### config.mk
export PLATFORM = asap7
export DESIGN_NAME = lifo_frame_reverser_flat
export DESIGN_NICKNAME = d
export VERILOG_FILES = /design/src/rtl/lifo_frame_reverser_if.sv /design/src/rtl/lifo_frame_reverser.sv /design/src/flat_wrapper.sv
export SDC_FILE = /design/constraint.sdc
export NUM_CORES = 1
export LEC_CHECK = 0
export BUFFER_PORTS_ARGS = -buffer_cell BUFx2_ASAP7_75t_R
export CAP_MARGIN = 10
export CORE_MARGIN = 0.5
export CORE_UTILIZATION = 50
export CORNER = TC
export DETAILED_ROUTE_END_ITERATION = 10
export PLACE_DENSITY = 0.77
export SYNTH_ARGS = -nofsm -noshare
export SYNTH_HDL_FRONTEND = slang
export SYNTH_SLANG_ARGS = --single-unit
### constraint.sdc
# times in ps, capacitances in fF
create_clock -name clk -period 320 [get_ports clk]
set_clock_uncertainty 5 [all_clocks]
set_input_delay 16 -clock clk [delete_from_list [all_inputs] [get_ports clk]]
set_output_delay 16 -clock clk [all_outputs]
set_load 3 [all_outputs]
### src/rtl/lifo_frame_reverser_if.sv
// Stream and LIFO-control signals of lifo_frame_reverser.
// master = the controller, slave = the environment (upstream, downstream, LIFO).
interface lifo_frame_reverser_if #(
  parameter int DATA_W = 4
);
  logic              in_valid;
  logic              in_ready;
  logic [DATA_W-1:0] in_data;
  logic              in_last;
  logic              out_valid;
  logic              out_ready;
  logic [DATA_W-1:0] out_data;
  logic              out_last;
  logic              lifo_push;
  logic [DATA_W-1:0] lifo_wdata;
  logic              lifo_pop;
  logic [DATA_W-1:0] lifo_rdata;
  logic              lifo_full;
  logic              lifo_empty;

  modport master (
    input  in_valid, in_data, in_last, out_ready, lifo_rdata, lifo_full, lifo_empty,
    output in_ready, out_valid, out_data, out_last, lifo_push, lifo_wdata, lifo_pop
  );

  modport slave (
    output in_valid, in_data, in_last, out_ready, lifo_rdata, lifo_full, lifo_empty,
    input  in_ready, out_valid, out_data, out_last, lifo_push, lifo_wdata, lifo_pop
  );
endinterface

### src/rtl/lifo_frame_reverser.sv
// Pushes an input frame into an external LIFO, then pops it dry and
// replays the words last-in-first-out on the output stream.
module lifo_frame_reverser #(
  parameter int DATA_W = 4,
  parameter int DEPTH  = 8,
  parameter int CNT_W  = 4
) (
  input  logic                   clk,
  input  logic                   rst_n,
  lifo_frame_reverser_if.master  bus,
  output logic                   overflow,
  output logic                   err
);

  typedef enum logic [2:0] {
    S_FILL,
    S_DISCARD,
    S_POP,
    S_WAIT,
    S_HOLD
  } state_t;

  localparam logic [CNT_W-1:0] DEPTH_C = CNT_W'(DEPTH);

  state_t            state_q, state_d;
  logic [CNT_W-1:0]  count_q, count_d;
  logic              last_flag_q, last_flag_d;
  logic              out_valid_q, out_valid_d;
  logic [DATA_W-1:0] out_data_q, out_data_d;
  logic              out_last_q, out_last_d;
  logic              overflow_q, overflow_d;
  logic              err_q, err_d;
  logic              in_ready, accept, lifo_push, lifo_pop;

  // Full flag is informational only; the occupancy counter drives control.
  logic unused_full;
  assign unused_full = bus.lifo_full;

  // NOTE: sequential state uses non-blocking assignments so every register
  // samples the pre-edge value of every other register.
  always_ff @(posedge clk or negedge rst_n) begin
    if (!rst_n) begin
      state_q     <= S_FILL;
      count_q     <= '0;
      last_flag_q <= 1'b0;
      out_valid_q <= 1'b0;
      out_data_q  <= '0;
      out_last_q  <= 1'b0;
      overflow_q  <= 1'b0;
      err_q       <= 1'b0;
    end else begin
      state_q     <= state_d;
      count_q     <= count_d;
      last_flag_q <= last_flag_d;
      out_valid_q <= out_valid_d;
      out_data_q  <= out_data_d;
      out_last_q  <= out_last_d;
      overflow_q  <= overflow_d;
      err_q       <= err_d;
    end
  end

  // NOTE: every signal written here gets a default first, so no path
  // through the case statement can leave one unassigned and infer a latch.
  always_comb begin
    state_d     = state_q;
    count_d     = count_q;
    last_flag_d = last_flag_q;
    out_valid_d = out_valid_q;
    out_data_d  = out_data_q;
    out_last_d  = out_last_q;
    overflow_d  = 1'b0;
    err_d       = err_q;
    in_ready    = 1'b0;
    accept      = 1'b0;
    lifo_push   = 1'b0;
    lifo_pop    = 1'b0;

    unique case (state_q)
      S_FILL: begin
        in_ready = (count_q < DEPTH_C);
        accept   = bus.in_valid && in_ready;
        if (accept) begin
          lifo_push = 1'b1;
          count_d   = count_q + CNT_W'(1);
          if (bus.in_last) begin
            state_d = S_POP;
          end else if (count_q == DEPTH_C - CNT_W'(1)) begin
            overflow_d = 1'b1;
            state_d    = S_DISCARD;
          end
        end
      end

      // Stack is full: swallow the rest of the frame until its last beat.
      S_DISCARD: begin
        in_ready = 1'b1;
        accept   = bus.in_valid;
        if (accept && bus.in_last) state_d = S_POP;
      end

      S_POP: begin
        lifo_pop    = 1'b1;
        last_flag_d = (count_q == CNT_W'(1));
        if (count_q != '0) count_d = count_q - CNT_W'(1);
        if (bus.lifo_empty && count_q != '0) err_d = 1'b1;
        state_d = S_WAIT;
      end

      // Pop data arrives one cycle after the strobe.
      S_WAIT: begin
        out_data_d  = bus.lifo_rdata;
        out_last_d  = last_flag_q;
        out_valid_d = 1'b1;
        state_d     = S_HOLD;
      end

      S_HOLD: begin
        if (bus.out_ready) begin
          out_valid_d = 1'b0;
          state_d     = (count_q != '0) ? S_POP : S_FILL;
        end
      end

      default: state_d = S_FILL;
    endcase
  end

  assign bus.in_ready   = in_ready;
  assign bus.lifo_push  = lifo_push;
  assign bus.lifo_wdata = bus.in_data;
  assign bus.lifo_pop   = lifo_pop;
  assign bus.out_valid  = out_valid_q;
  assign bus.out_data   = out_data_q;
  assign bus.out_last   = out_last_q;
  assign overflow       = overflow_q;
  assign err            = err_q;

endmodule

### src/flat_wrapper.sv
// flat-port wrapper written by rule: the top's interface ports become plain ports
module lifo_frame_reverser_flat 
#(
  parameter int DATA_W = 4,
  parameter int DEPTH  = 8,
  parameter int CNT_W  = 4
)
  (clk, rst_n, overflow, err, bus_in_valid, bus_in_data, bus_in_last, bus_out_ready, bus_lifo_rdata, bus_lifo_full, bus_lifo_empty, bus_in_ready, bus_out_valid, bus_out_data, bus_out_last, bus_lifo_push, bus_lifo_wdata, bus_lifo_pop);
  lifo_frame_reverser_if #(.DATA_W(DATA_W)) bus_i ();
  input  logic clk;
  input  logic rst_n;
  output logic overflow;
  output logic err;
  input wire logic [$bits(bus_i.in_valid)-1:0] bus_in_valid;
  input wire logic [$bits(bus_i.in_data)-1:0] bus_in_data;
  input wire logic [$bits(bus_i.in_last)-1:0] bus_in_last;
  input wire logic [$bits(bus_i.out_ready)-1:0] bus_out_ready;
  input wire logic [$bits(bus_i.lifo_rdata)-1:0] bus_lifo_rdata;
  input wire logic [$bits(bus_i.lifo_full)-1:0] bus_lifo_full;
  input wire logic [$bits(bus_i.lifo_empty)-1:0] bus_lifo_empty;
  output wire logic [$bits(bus_i.in_ready)-1:0] bus_in_ready;
  output wire logic [$bits(bus_i.out_valid)-1:0] bus_out_valid;
  output wire logic [$bits(bus_i.out_data)-1:0] bus_out_data;
  output wire logic [$bits(bus_i.out_last)-1:0] bus_out_last;
  output wire logic [$bits(bus_i.lifo_push)-1:0] bus_lifo_push;
  output wire logic [$bits(bus_i.lifo_wdata)-1:0] bus_lifo_wdata;
  output wire logic [$bits(bus_i.lifo_pop)-1:0] bus_lifo_pop;
  assign bus_i.in_valid = bus_in_valid;
  assign bus_i.in_data = bus_in_data;
  assign bus_i.in_last = bus_in_last;
  assign bus_i.out_ready = bus_out_ready;
  assign bus_i.lifo_rdata = bus_lifo_rdata;
  assign bus_i.lifo_full = bus_lifo_full;
  assign bus_i.lifo_empty = bus_lifo_empty;
  assign bus_in_ready = bus_i.in_ready;
  assign bus_out_valid = bus_i.out_valid;
  assign bus_out_data = bus_i.out_data;
  assign bus_out_last = bus_i.out_last;
  assign bus_lifo_push = bus_i.lifo_push;
  assign bus_lifo_wdata = bus_i.lifo_wdata;
  assign bus_lifo_pop = bus_i.lifo_pop;
  lifo_frame_reverser #(.DATA_W(DATA_W), .DEPTH(DEPTH), .CNT_W(CNT_W)) u_core (.clk(clk), .rst_n(rst_n), .bus(bus_i), .overflow(overflow), .err(err));
endmodule
==> results of run 1 <==
-- how the worst max path moves through the flow --
stage | startpoint | slack (ps) | end | cells past startpoint
after floorplan | u_core.state_q[0] | 80 | u_core.count_q[3] | 5
final | u_core.state_q[0] | 59 | bus_lifo_push | 5
after CTS | u_core.state_q[0] | 59 | bus_lifo_push | 5
after global placement | u_core.state_q[0] | 74 | u_core.count_q[3] | 5
after global routing | u_core.state_q[0] | 54 | bus_lifo_push | 5
after detailed placement | u_core.state_q[0] | 73 | u_core.count_q[3] | 5
-- critical path, stage by stage, from the launching register on --
cell and delay [ps]:
DFFASRHQNx1 81, AND2x4 28, AND3x1 35, NAND2x2 17, INVx4 10, BUFx2 23
-- per-stage QoR --
step	area (um2)	cells	power, uW	util, %	setup slack (ps)
global route	17.6	180	360	66.2	54.1
finish	17.6	180	348	66.2	59.4
CTS	17.5	178	349	65.6	59.2
global placement	16.5	166	306	62.0	74.4
floorplan	14.3	113	278	-	80.1
detailed placement	16.5	166	309	62.0	72.9
-- routing by layer --
metal	routed length, um	GRT usage (%)	share of wire (%)
M4	19	1.51	8.0
M7	0	0	0
M5	10	3.22	4.2
M2	80	17.7	34
M3	127	18.1	54
M6	0	0.188	0
-- layout by cell type (no fill, tap or decap) --
| cell type | n |
|---|---|
| AND2x2 | 5 |
| AND2x4 | 1 |
| AND3x1 | 6 |
| AND4x1 | 1 |
| AND4x2 | 1 |
| AND5x1 | 1 |
| AO21x1 | 9 |
| AO22x2 | 1 |
| AOI21x1 | 3 |
| BUFx2 | 33 |
| BUFx3 | 2 |
| BUFx8 | 1 |
| DFFASRHQNx1 | 16 |
| INVx1 | 15 |
| INVx4 | 1 |
| INVx6 | 1 |
| NAND2x1 | 3 |
| NAND2x2 | 2 |
| NOR2x1 | 4 |
| OA211x2 | 2 |
| OA21x2 | 4 |
| OA22x2 | 1 |
| OAI21x1 | 2 |
| OAI22x1 | 1 |
| OR2x2 | 1 |
| OR2x4 | 1 |
| OR2x6 | 1 |
| OR3x1 | 1 |
| OR4x1 | 1 |
| OR5x1 | 2 |
| TIEHIx1 | 16 |
| XNOR2x1 | 2 |
| XNOR2x2 | 1 |
-- cells by family (layout without fill, tap and decap cells) --
| group | after synthesis | count (layout) | share of synthesized area (%) |
|---|---|---|---|
| buf+inv | 24 | 53 | 10.8 |
| flops | 16 | 16 | 44.3 |
| other cells | 1 | 16 | 0.319 |
| xor+xnor | 3 | 3 | 3.73 |
| simple gates | 31 | 31 | 23.0 |
| compound gates | 23 | 23 | 17.9 |
-- registers in the layout, summed over array words and instances, names as in the netlist --
| signal | cells |
|---|---|
| u_core.bus.out_data | 4 |
| u_core.bus.out_valid | 1 |
| u_core.last_flag_q | 1 |
| u_core.err | 1 |
| u_core.state_q | 3 |
| u_core.overflow | 1 |
| u_core.count_q | 4 |
| u_core.bus.out_last | 1 |
-- power by group through the flow --
stage	logic (uW)	clock network, uW	registers (uW)
finish	188	38.7	122
global route	196	40.9	124
CTS	188	39.4	122
detailed placement	185	0	124
global placement	183	0	123
floorplan	163	0	115
-- area by class of cell --
class | count | area [um2]
Clock buffer | 4 | 0.394
Sequential cell | 16 | 6.07
Timing Repair Buffer | 32 | 2.36
Fill cell | 153 | 9.00
Tie cell | 16 | 0.700
Multi-Input combinational cell | 57 | 6.11
Inverter | 17 | 0.860
Tap cell | 38 | 1.11
-- repair_timing --
item	in CTS	in global routing
gates resized for setup	0	0
hold buffers	8	2
hold endpoints to repair	23	2
==> metrics.txt, run 1 <==
Port Buffers=20; P per Cell Area=between 15000 and 20000 mW/mm2; Routed Antenna Nets=0; switching part of the total power=about two fifths; Overflow after GRT=0; RSZ-0062 raised after global routing=no; Final Cycle Share=approximately four fifths; Std-Cell Rows=19; Comb power frac=a little over half; Crit Path Class=register to primary output; WHS Path Cells=3; sequential group share of total power=about a third; R2R Path End=u_core.count_q[3]; max_cap viols=0; CP required=between 200 and 300 ps; TNS Setup=0 ps; relative max-transition margin=roughly three quarters; ys async rst share=100%; register bit total from synthesis=16; CTS Sinks=16; DP Wirelength=~180 um; top cells by area, synth=DFFASRHQNx1 (44%), AO21x1 (5.8%), INVx1 (4.8%); worst r2r src=u_core.state_q[0]; Critical Path Sink Type=primary output; GRT Overall Usage=under 10%; Peak VDD IR=slightly below 9 mV; vias=1002; largest net degree at the start of global routing=17; Leak=about 0.012 uW; initial DRC count=4; Die Wd=6.23 um; post-synth cell types=33; Max Buffers Root-to-Sink=2; CTS tree=built; fmax=around 3800 MHz; clock power share=~11%; clock latency on the worst-skew pair=approximately 44 ps; Synth Warn #=1; Area Overhead vs Synth=28.5%; Core Footprint=between 20 and 30 um2; Startpoint Class=register; Final min period=around 260 ps; vias per inst=roughly 5.6; Clock transition at path regs=28 ps; internal cell power=about 200 uW; WL/cell=1.32 um; final layout net count=around 160; H-tree Lvls=1; post-synthesis instance area=13.7 um2; sw power=between 100 and 150 uW; Avg Cell Area, Syn=between 0.1 and 0.15 um2; post-synthesis sequential area ratio=approximately 44%; Die Area=between 30 and 40 um2; Antenna Cells=0; Final GP Congestion=0.477; synth cell count leaders=DFFASRHQNx1 (16), INVx1 (15), AO21x1 (9); hold wc startpoint=bus_lifo_rdata[0]; cell taking the most area after synthesis=DFFASRHQNx1; share of cells above drive strength 1=slightly above 40%; global-route wire length before repair=between 300 and 400 um; Fin Hold WS=about 6.4 ps; number of buffers created by CTS=3; IO Count=30; WHS Endpoint=u_core.bus.out_data[0]; outcome=finished, final reports clean; DRC=0; worst-margin pin slew=around 76 ps; Hold Path Class=primary input to register; vias in the first global route=988; postcts setup bufs=0; Die Y=about 6.2 um; # setup viols final=0; Slew Viols, Final=0; Top FF cell, synth=DFFASRHQNx1; Worst EP arrival=roughly 240 ps; crit path max fanout=4; Initial Util=roughly half; post-synth top area share=about 44%; most frequent cell after synthesis=DFFASRHQNx1; CTS root buf=BUFx2; Pre-antenna DRT Iters=2; final hold vios=0; R2R setup slack=71 ps; Detailed Route WL=around 240 um; post-synthesis instance total=98; R2R depth=5
(Power assumes the default switching activity.)
==> run 2: changes to the inputs <==
clock period = 269 ps   (was 320 ps; I/O delays follow)
==> run 2 against run 1 <==
Net effect: wire length shrank 7.6%; global-route usage shrank 0.49 points; largest cell class unchanged; die area unchanged; sequential power rose by 16%; clock-buffer cell count down 1; cell area shrank 0.50%; sequential share of layout area increased by 0.17 points; clock power shrank 19%; critical endpoint unchanged; worst setup slack lost 43 ps; critical path depth unchanged; largest power group unchanged.
==> metrics.txt, run 2 (synthesis gave the netlist of run 1 again) <==
H-tree Lvls=1; outcome=finished, final reports clean; Worst EP arrival=234 ps; Hold Path Class=primary input to register; vias=962; Initial Util=just over 50%; WHS Path Cells=3; Die Y=just over 6 um; postcts setup bufs=0; most frequent cells in the layout=BUFx2 (33), DFFASRHQNx1 (16), TIEHIx1 (16); CP required=251 ps; # setup viols final=0; R2R depth=5; GRT Overall Usage=under 10%; commonest non-fill, non-tap cell in the layout=BUFx2; Final GP Congestion=between 0.5 and 0.6; crit path max fanout=4; Area Overhead vs Synth=27.9%; Crit Path Class=register to primary output; cell family with most CP delay=flip-flops; largest net degree at the start of global routing=17; max_cap viols=0; Die Wd=around 6.2 um; relative max-transition margin=78.1%; Core Footprint=roughly 27 um2; Port Buffers=20; DP Wirelength=167 um; hold wc startpoint=bus_lifo_rdata[0]; vias in the first global route=roughly 910; Antenna Cells=0; hold buffers post-CTS=9; post-CTS resize count=0; Finished Layout Cells=180; final layout net count=about 160; clock latency on the worst-skew pair=around 42 ps; Slew Viols, Final=0; IO Count=30; CTS tree=built; Critical Path Sink Type=primary output; Routed Antenna Nets=0; R2R setup slack=between 20 and 30 ps; DRC=0; CTS Sinks=16; vias per inst=5.34; fmax=between 3000 and 4000 MHz; Slowest-stage cell, CP=DFFASRHQNx1; Peak VDD IR=between 10 and 15 mV; share of cells above drive strength 1=about two fifths; CTS root buf=BUFx2; P per Cell Area=roughly 23000 mW/mm2; worst r2r src=u_core.state_q[0]; RSZ-0062 raised after global routing=no; fill count=approximately 150; TNS Setup=0 ps; final hold vios=0; Leak=around 0.012 uW; worst-margin pin slew=roughly 70 ps; Die Area=just under 40 um2; max incr delay on CP=between 70 and 80 ps; Pre-antenna DRT Iters=3; number of buffers created by CTS=3; Max Buffers Root-to-Sink=2; global-route wire length before repair=369 um; Overflow after GRT=0; WP buf/inv=2; initial DRC count=7; Detailed Route WL=around 220 um; Startpoint Class=register; R2R Path End=u_core.count_q[3]; Final Cycle Share=between 90% and 100%; Final min period=~250 ps; CP Cell Sequence=AND2x4 -> AND3x1 -> NAND2x2 -> INVx4 -> BUFx2; Std-Cell Rows=19; placed cells=around 170; WL/cell=between 1 and 1.5 um; Clock transition at path regs=approximately 25 ps; WHS Endpoint=u_core.bus.out_data[0]
[run 2: final cells by class]
| class | instances | area (um2) | area share, % |
|---|---|---|---|
| clock buffers | 3 | 0.219 | 1.25 |
| inverters | 17 | 0.860 | 4.91 |
| multi-input cells | 57 | 6.11 | 34.9 |
| flip-flops and latches | 16 | 6.07 | 34.6 |
| well taps | 38 | 1.11 | 6.33 |
| tie cells | 16 | 0.700 | 4.00 |
| repair buffers | 33 | 2.45 | 14.0 |
[run 2: metrics by stage]
stage / power [uW] / cell area (um2) / worst slack [ps] / utilization, % / hold slack, ps
2_1_floorplan: 331 / 14.3 / 29.1 / - / -12.7
3_3_place_gp: 367 / 16.6 / 25.3 / 62.3 / 19.2
3_5_place_dp: 369 / 16.6 / 23.2 / 62.3 / 19.2
4_1_cts: 402 / 17.4 / 15.3 / 65.6 / 0.702
5_1_grt: 417 / 17.5 / 5.85 / 65.8 / 4.38
6_report: 402 / 17.5 / 16.3 / 65.8 / 7.04
[run 2: layer usage]
layer	wire length, um	vias to the layer above	track usage (%)
M7	0	-	0
M1	-	387	-
M6	0	0	0.188
M2	78	495	18.1
M3	109	57	15.5
M5	8	2	3.10
M4	22	21	1.97
[run 2: worst min-delay path, delay by kind of cell]
kind	cells	cell delay (ps)
buffers and inverters	1	15
AND/OR/NAND/NOR	1	27
AO/OA/AOI/OAI	1	16
[run 2: how the worst max path moves through the flow]
stage / start / end / cells past startpoint
2_1_floorplan: u_core.state_q[0] / u_core.count_q[3] / 5
3_3_place_gp: u_core.state_q[0] / u_core.count_q[3] / 5
3_5_place_dp: u_core.state_q[0] / u_core.count_q[3] / 5
4_1_cts: u_core.state_q[0] / bus_lifo_push / 5
5_1_grt: u_core.state_q[0] / bus_lifo_push / 5
6_report: u_core.state_q[0] / bus_lifo_push / 5
[run 2: power breakdown]
part	total [uW]	internal, uW	leakage [uW]	switching, uW
Sequential	141	111	0.00276	29.7
Clock	31.5	11.6	0.000205	19.9
Combinational	229	113	0.00918	116
Total	402	236	0.0121	166
==> run 3: changes to the inputs <==
ABC_AREA = 1   (was default)
CORE_UTILIZATION = 28   (was 50)
PLACE_DENSITY = default   (was 0.77)
==> run 3 against run 2 <==
Net effect: combinational power up 44%; sequential cell count unchanged; clock power up 45%; hold slack worse by 2.0 ps; cell area up 21%; wire length up 15%; critical path depth down 1; synthesized cell count up 21%; clock-buffer cell count up 1; via count up 11%; critical path type unchanged; largest cell class unchanged.
==> metrics.txt, run 3 <==
Area Overhead vs Synth=33.1%; Final min period=253 ps; post-synth cell types=27; initial DRC count=26; share of cells above drive strength 1=between 30% and 40%; Synth Warn #=1; Hold Path Class=primary input to register; register bit total from synthesis=16; Overflow after GRT=0; Antenna Cells=0; Top FF cell, synth=DFFASRHQNx1; WL/cell=1.10 um; placed cells=between 200 and 250; Startpoint Class=register; RSZ-0062 raised after global routing=no; DRC=0; Final Cycle Share=between 90% and 100%; Slew Viols, Final=0; GRT Overall Usage=between 4 and 5%; final layout net count=190; Routed Antenna Nets=0; global-route wire length before repair=~430 um; Core Footprint=~54 um2; H-tree Lvls=1; Finished Layout Cells=roughly 230; top cells by area, synth=DFFASRHQNx1 (38%), NOR2x1 (9.9%), INVx1 (5.5%); Std-Cell Rows=27; number of buffers created by CTS=3; worst-margin pin slew=roughly 70 ps; Initial Util=between 20% and 30%; most frequent cells in the layout=BUFx2 (38), INVx1 (20), NOR2x1 (18); IO Count=30; Peak VDD IR=between 3 and 4 mV; DP Wirelength=around 190 um; Leak=0.0142 uW; post-synthesis instance total=roughly 120; M2 Use GR=about 11%; # setup viols final=0; vias=roughly 1100; largest net degree at the start of global routing=17; clock latency on the worst-skew pair=approximately 43 ps; Detailed Route WL=~250 um; M3 Usage GRT=a little under a tenth; layer with the highest usage=M2; post-synthesis sequential area ratio=between 30% and 40%; relative max-transition margin=between 70% and 80%; crit path max fanout=10; overall power=about 510 uW; P per Cell Area=between 20000 and 25000 mW/mm2; CP required=~250 ps; final hold vios=0; vias per inst=approximately 4.7; CTS tree=built; Die Y=about 8.5 um; Critical Path Sink Type=primary output; Fin Hold WS=roughly 5.0 ps; Placed Area=19.6 um2; commonest non-fill, non-tap cell in the layout=BUFx2; synth cell count leaders=INVx1 (20), NOR2x1 (18), DFFASRHQNx1 (16); post-route cell area=about 21 um2; Crit Path Class=register to primary output; cell taking the most area after synthesis=DFFASRHQNx1; ys async rst share=100%; Die Wd=approximately 8.5 um; GRT M4 Usage=less than 1%; outcome=finished, final reports clean; CTS Sinks=16; Max Buffers Root-to-Sink=2; vias in the first global route=980; Clock transition at path regs=approximately 28 ps; fmax=3950 MHz; CTS root buf=BUFx2; Avg Cell Area, Syn=0.134 um2; post-synth top area share=between 30% and 40%; post-synthesis instance area=15.9 um2; max_cap viols=0; TNS Setup=0 ps; Final GP Congestion=between 0.5 and 0.6; Pre-antenna DRT Iters=3; most frequent cell after synthesis=INVx1; Die Area=72.9 um2; Worst EP arrival=~230 ps; Port Buffers=20
run 3: changes by cell type in the layout (fill, tap and decap cells not counted), sizes merged, moves of 5 or more:
cell	before	now
BUF	36	48
INV	17	23
NAND2	5	12
NAND3	0	7
NOR2	4	20
OAI21	2	7
run 3: kinds of logic (layout without fill, tap and decap cells):
| family | after synthesis | count (layout) | share of synthesized area (%) |
|---|---|---|---|
| AOI/OAI and AO/OA | 21 | 21 | 13.7 |
| xor gates and xnor gates | 2 | 2 | 2.11 |
| buffers and inverters | 31 | 71 | 11.9 |
| DFF | 16 | 16 | 38.1 |
| other | 1 | 16 | 0.275 |
| and+or+nand+nor | 48 | 48 | 33.9 |
run 3: final cells by class:
cell class | count | area (um2)
fillers | 289 | 33.1
multi-input cells | 71 | 7.92
flip-flops and latches | 16 | 6.07
repair buffers | 44 | 3.46
well taps | 54 | 1.57
inverters | 23 | 1.08
tie cells | 16 | 0.700
clock buffers | 4 | 0.394
run 3: worst max-delay path, stage by stage, from the launching register on:
cell         delay, ps
DFFASRHQNx1         83
NAND3x2             39
BUFx6f              31
INVx2               11
BUFx2               24
run 3: through the flow:
| stage | utilization, % | setup slack, ps |
|---|---|---|
| finish | 39.0 | 16.1 |
| detailed placement | 36.0 | 22.4 |
| floorplan | - | 26.5 |
| global placement | 36.0 | 23.0 |
| global route | 39.0 | 5.99 |
| CTS | 38.7 | 1.16 |
run 3: repair_timing:
action | in CTS | in global routing
hold buffers | 15 | 0
endpoints found under the setup margin | 0 | 1
endpoints found under the hold margin | 25 | 0
setup buffers | 0 | 1
resized for setup | 0 | 0
run 3: path summary, 6_finish.rpt:
kind | start | end | slack (ps) | cells past startpoint
min reg2reg | u_core.last_flag_q | u_core.last_flag_q | 61 | 2
max | u_core.state_q[2] | bus_lifo_pop | 16 | 4
min in group asynchronous | rst_n | u_core.state_q[2] | 12 | 4
min | bus_out_ready | u_core.state_q[2] | 5 | 4
max reg2reg | u_core.state_q[2] | u_core.count_q[2] | 30 | 6
max in group asynchronous | rst_n | u_core.count_q[0] | 224 | 4
run 3: report_power, final:
group / internal (uW) / leakage [uW] / switching [uW]
registers: 109 / 0.00267 / 29.7
clock network: 23.9 / 0.000443 / 21.8
logic: 144 / 0.0111 / 186
total: 276 / 0.0142 / 237
run 3: layer usage:
layer / wire length (um) / up-vias
M4: 18 / 14
M5: 9 / 2
M1: - / 450
M7: 0 / -
M3: 118 / 30
M2: 105 / 572
M6: 0 / 0
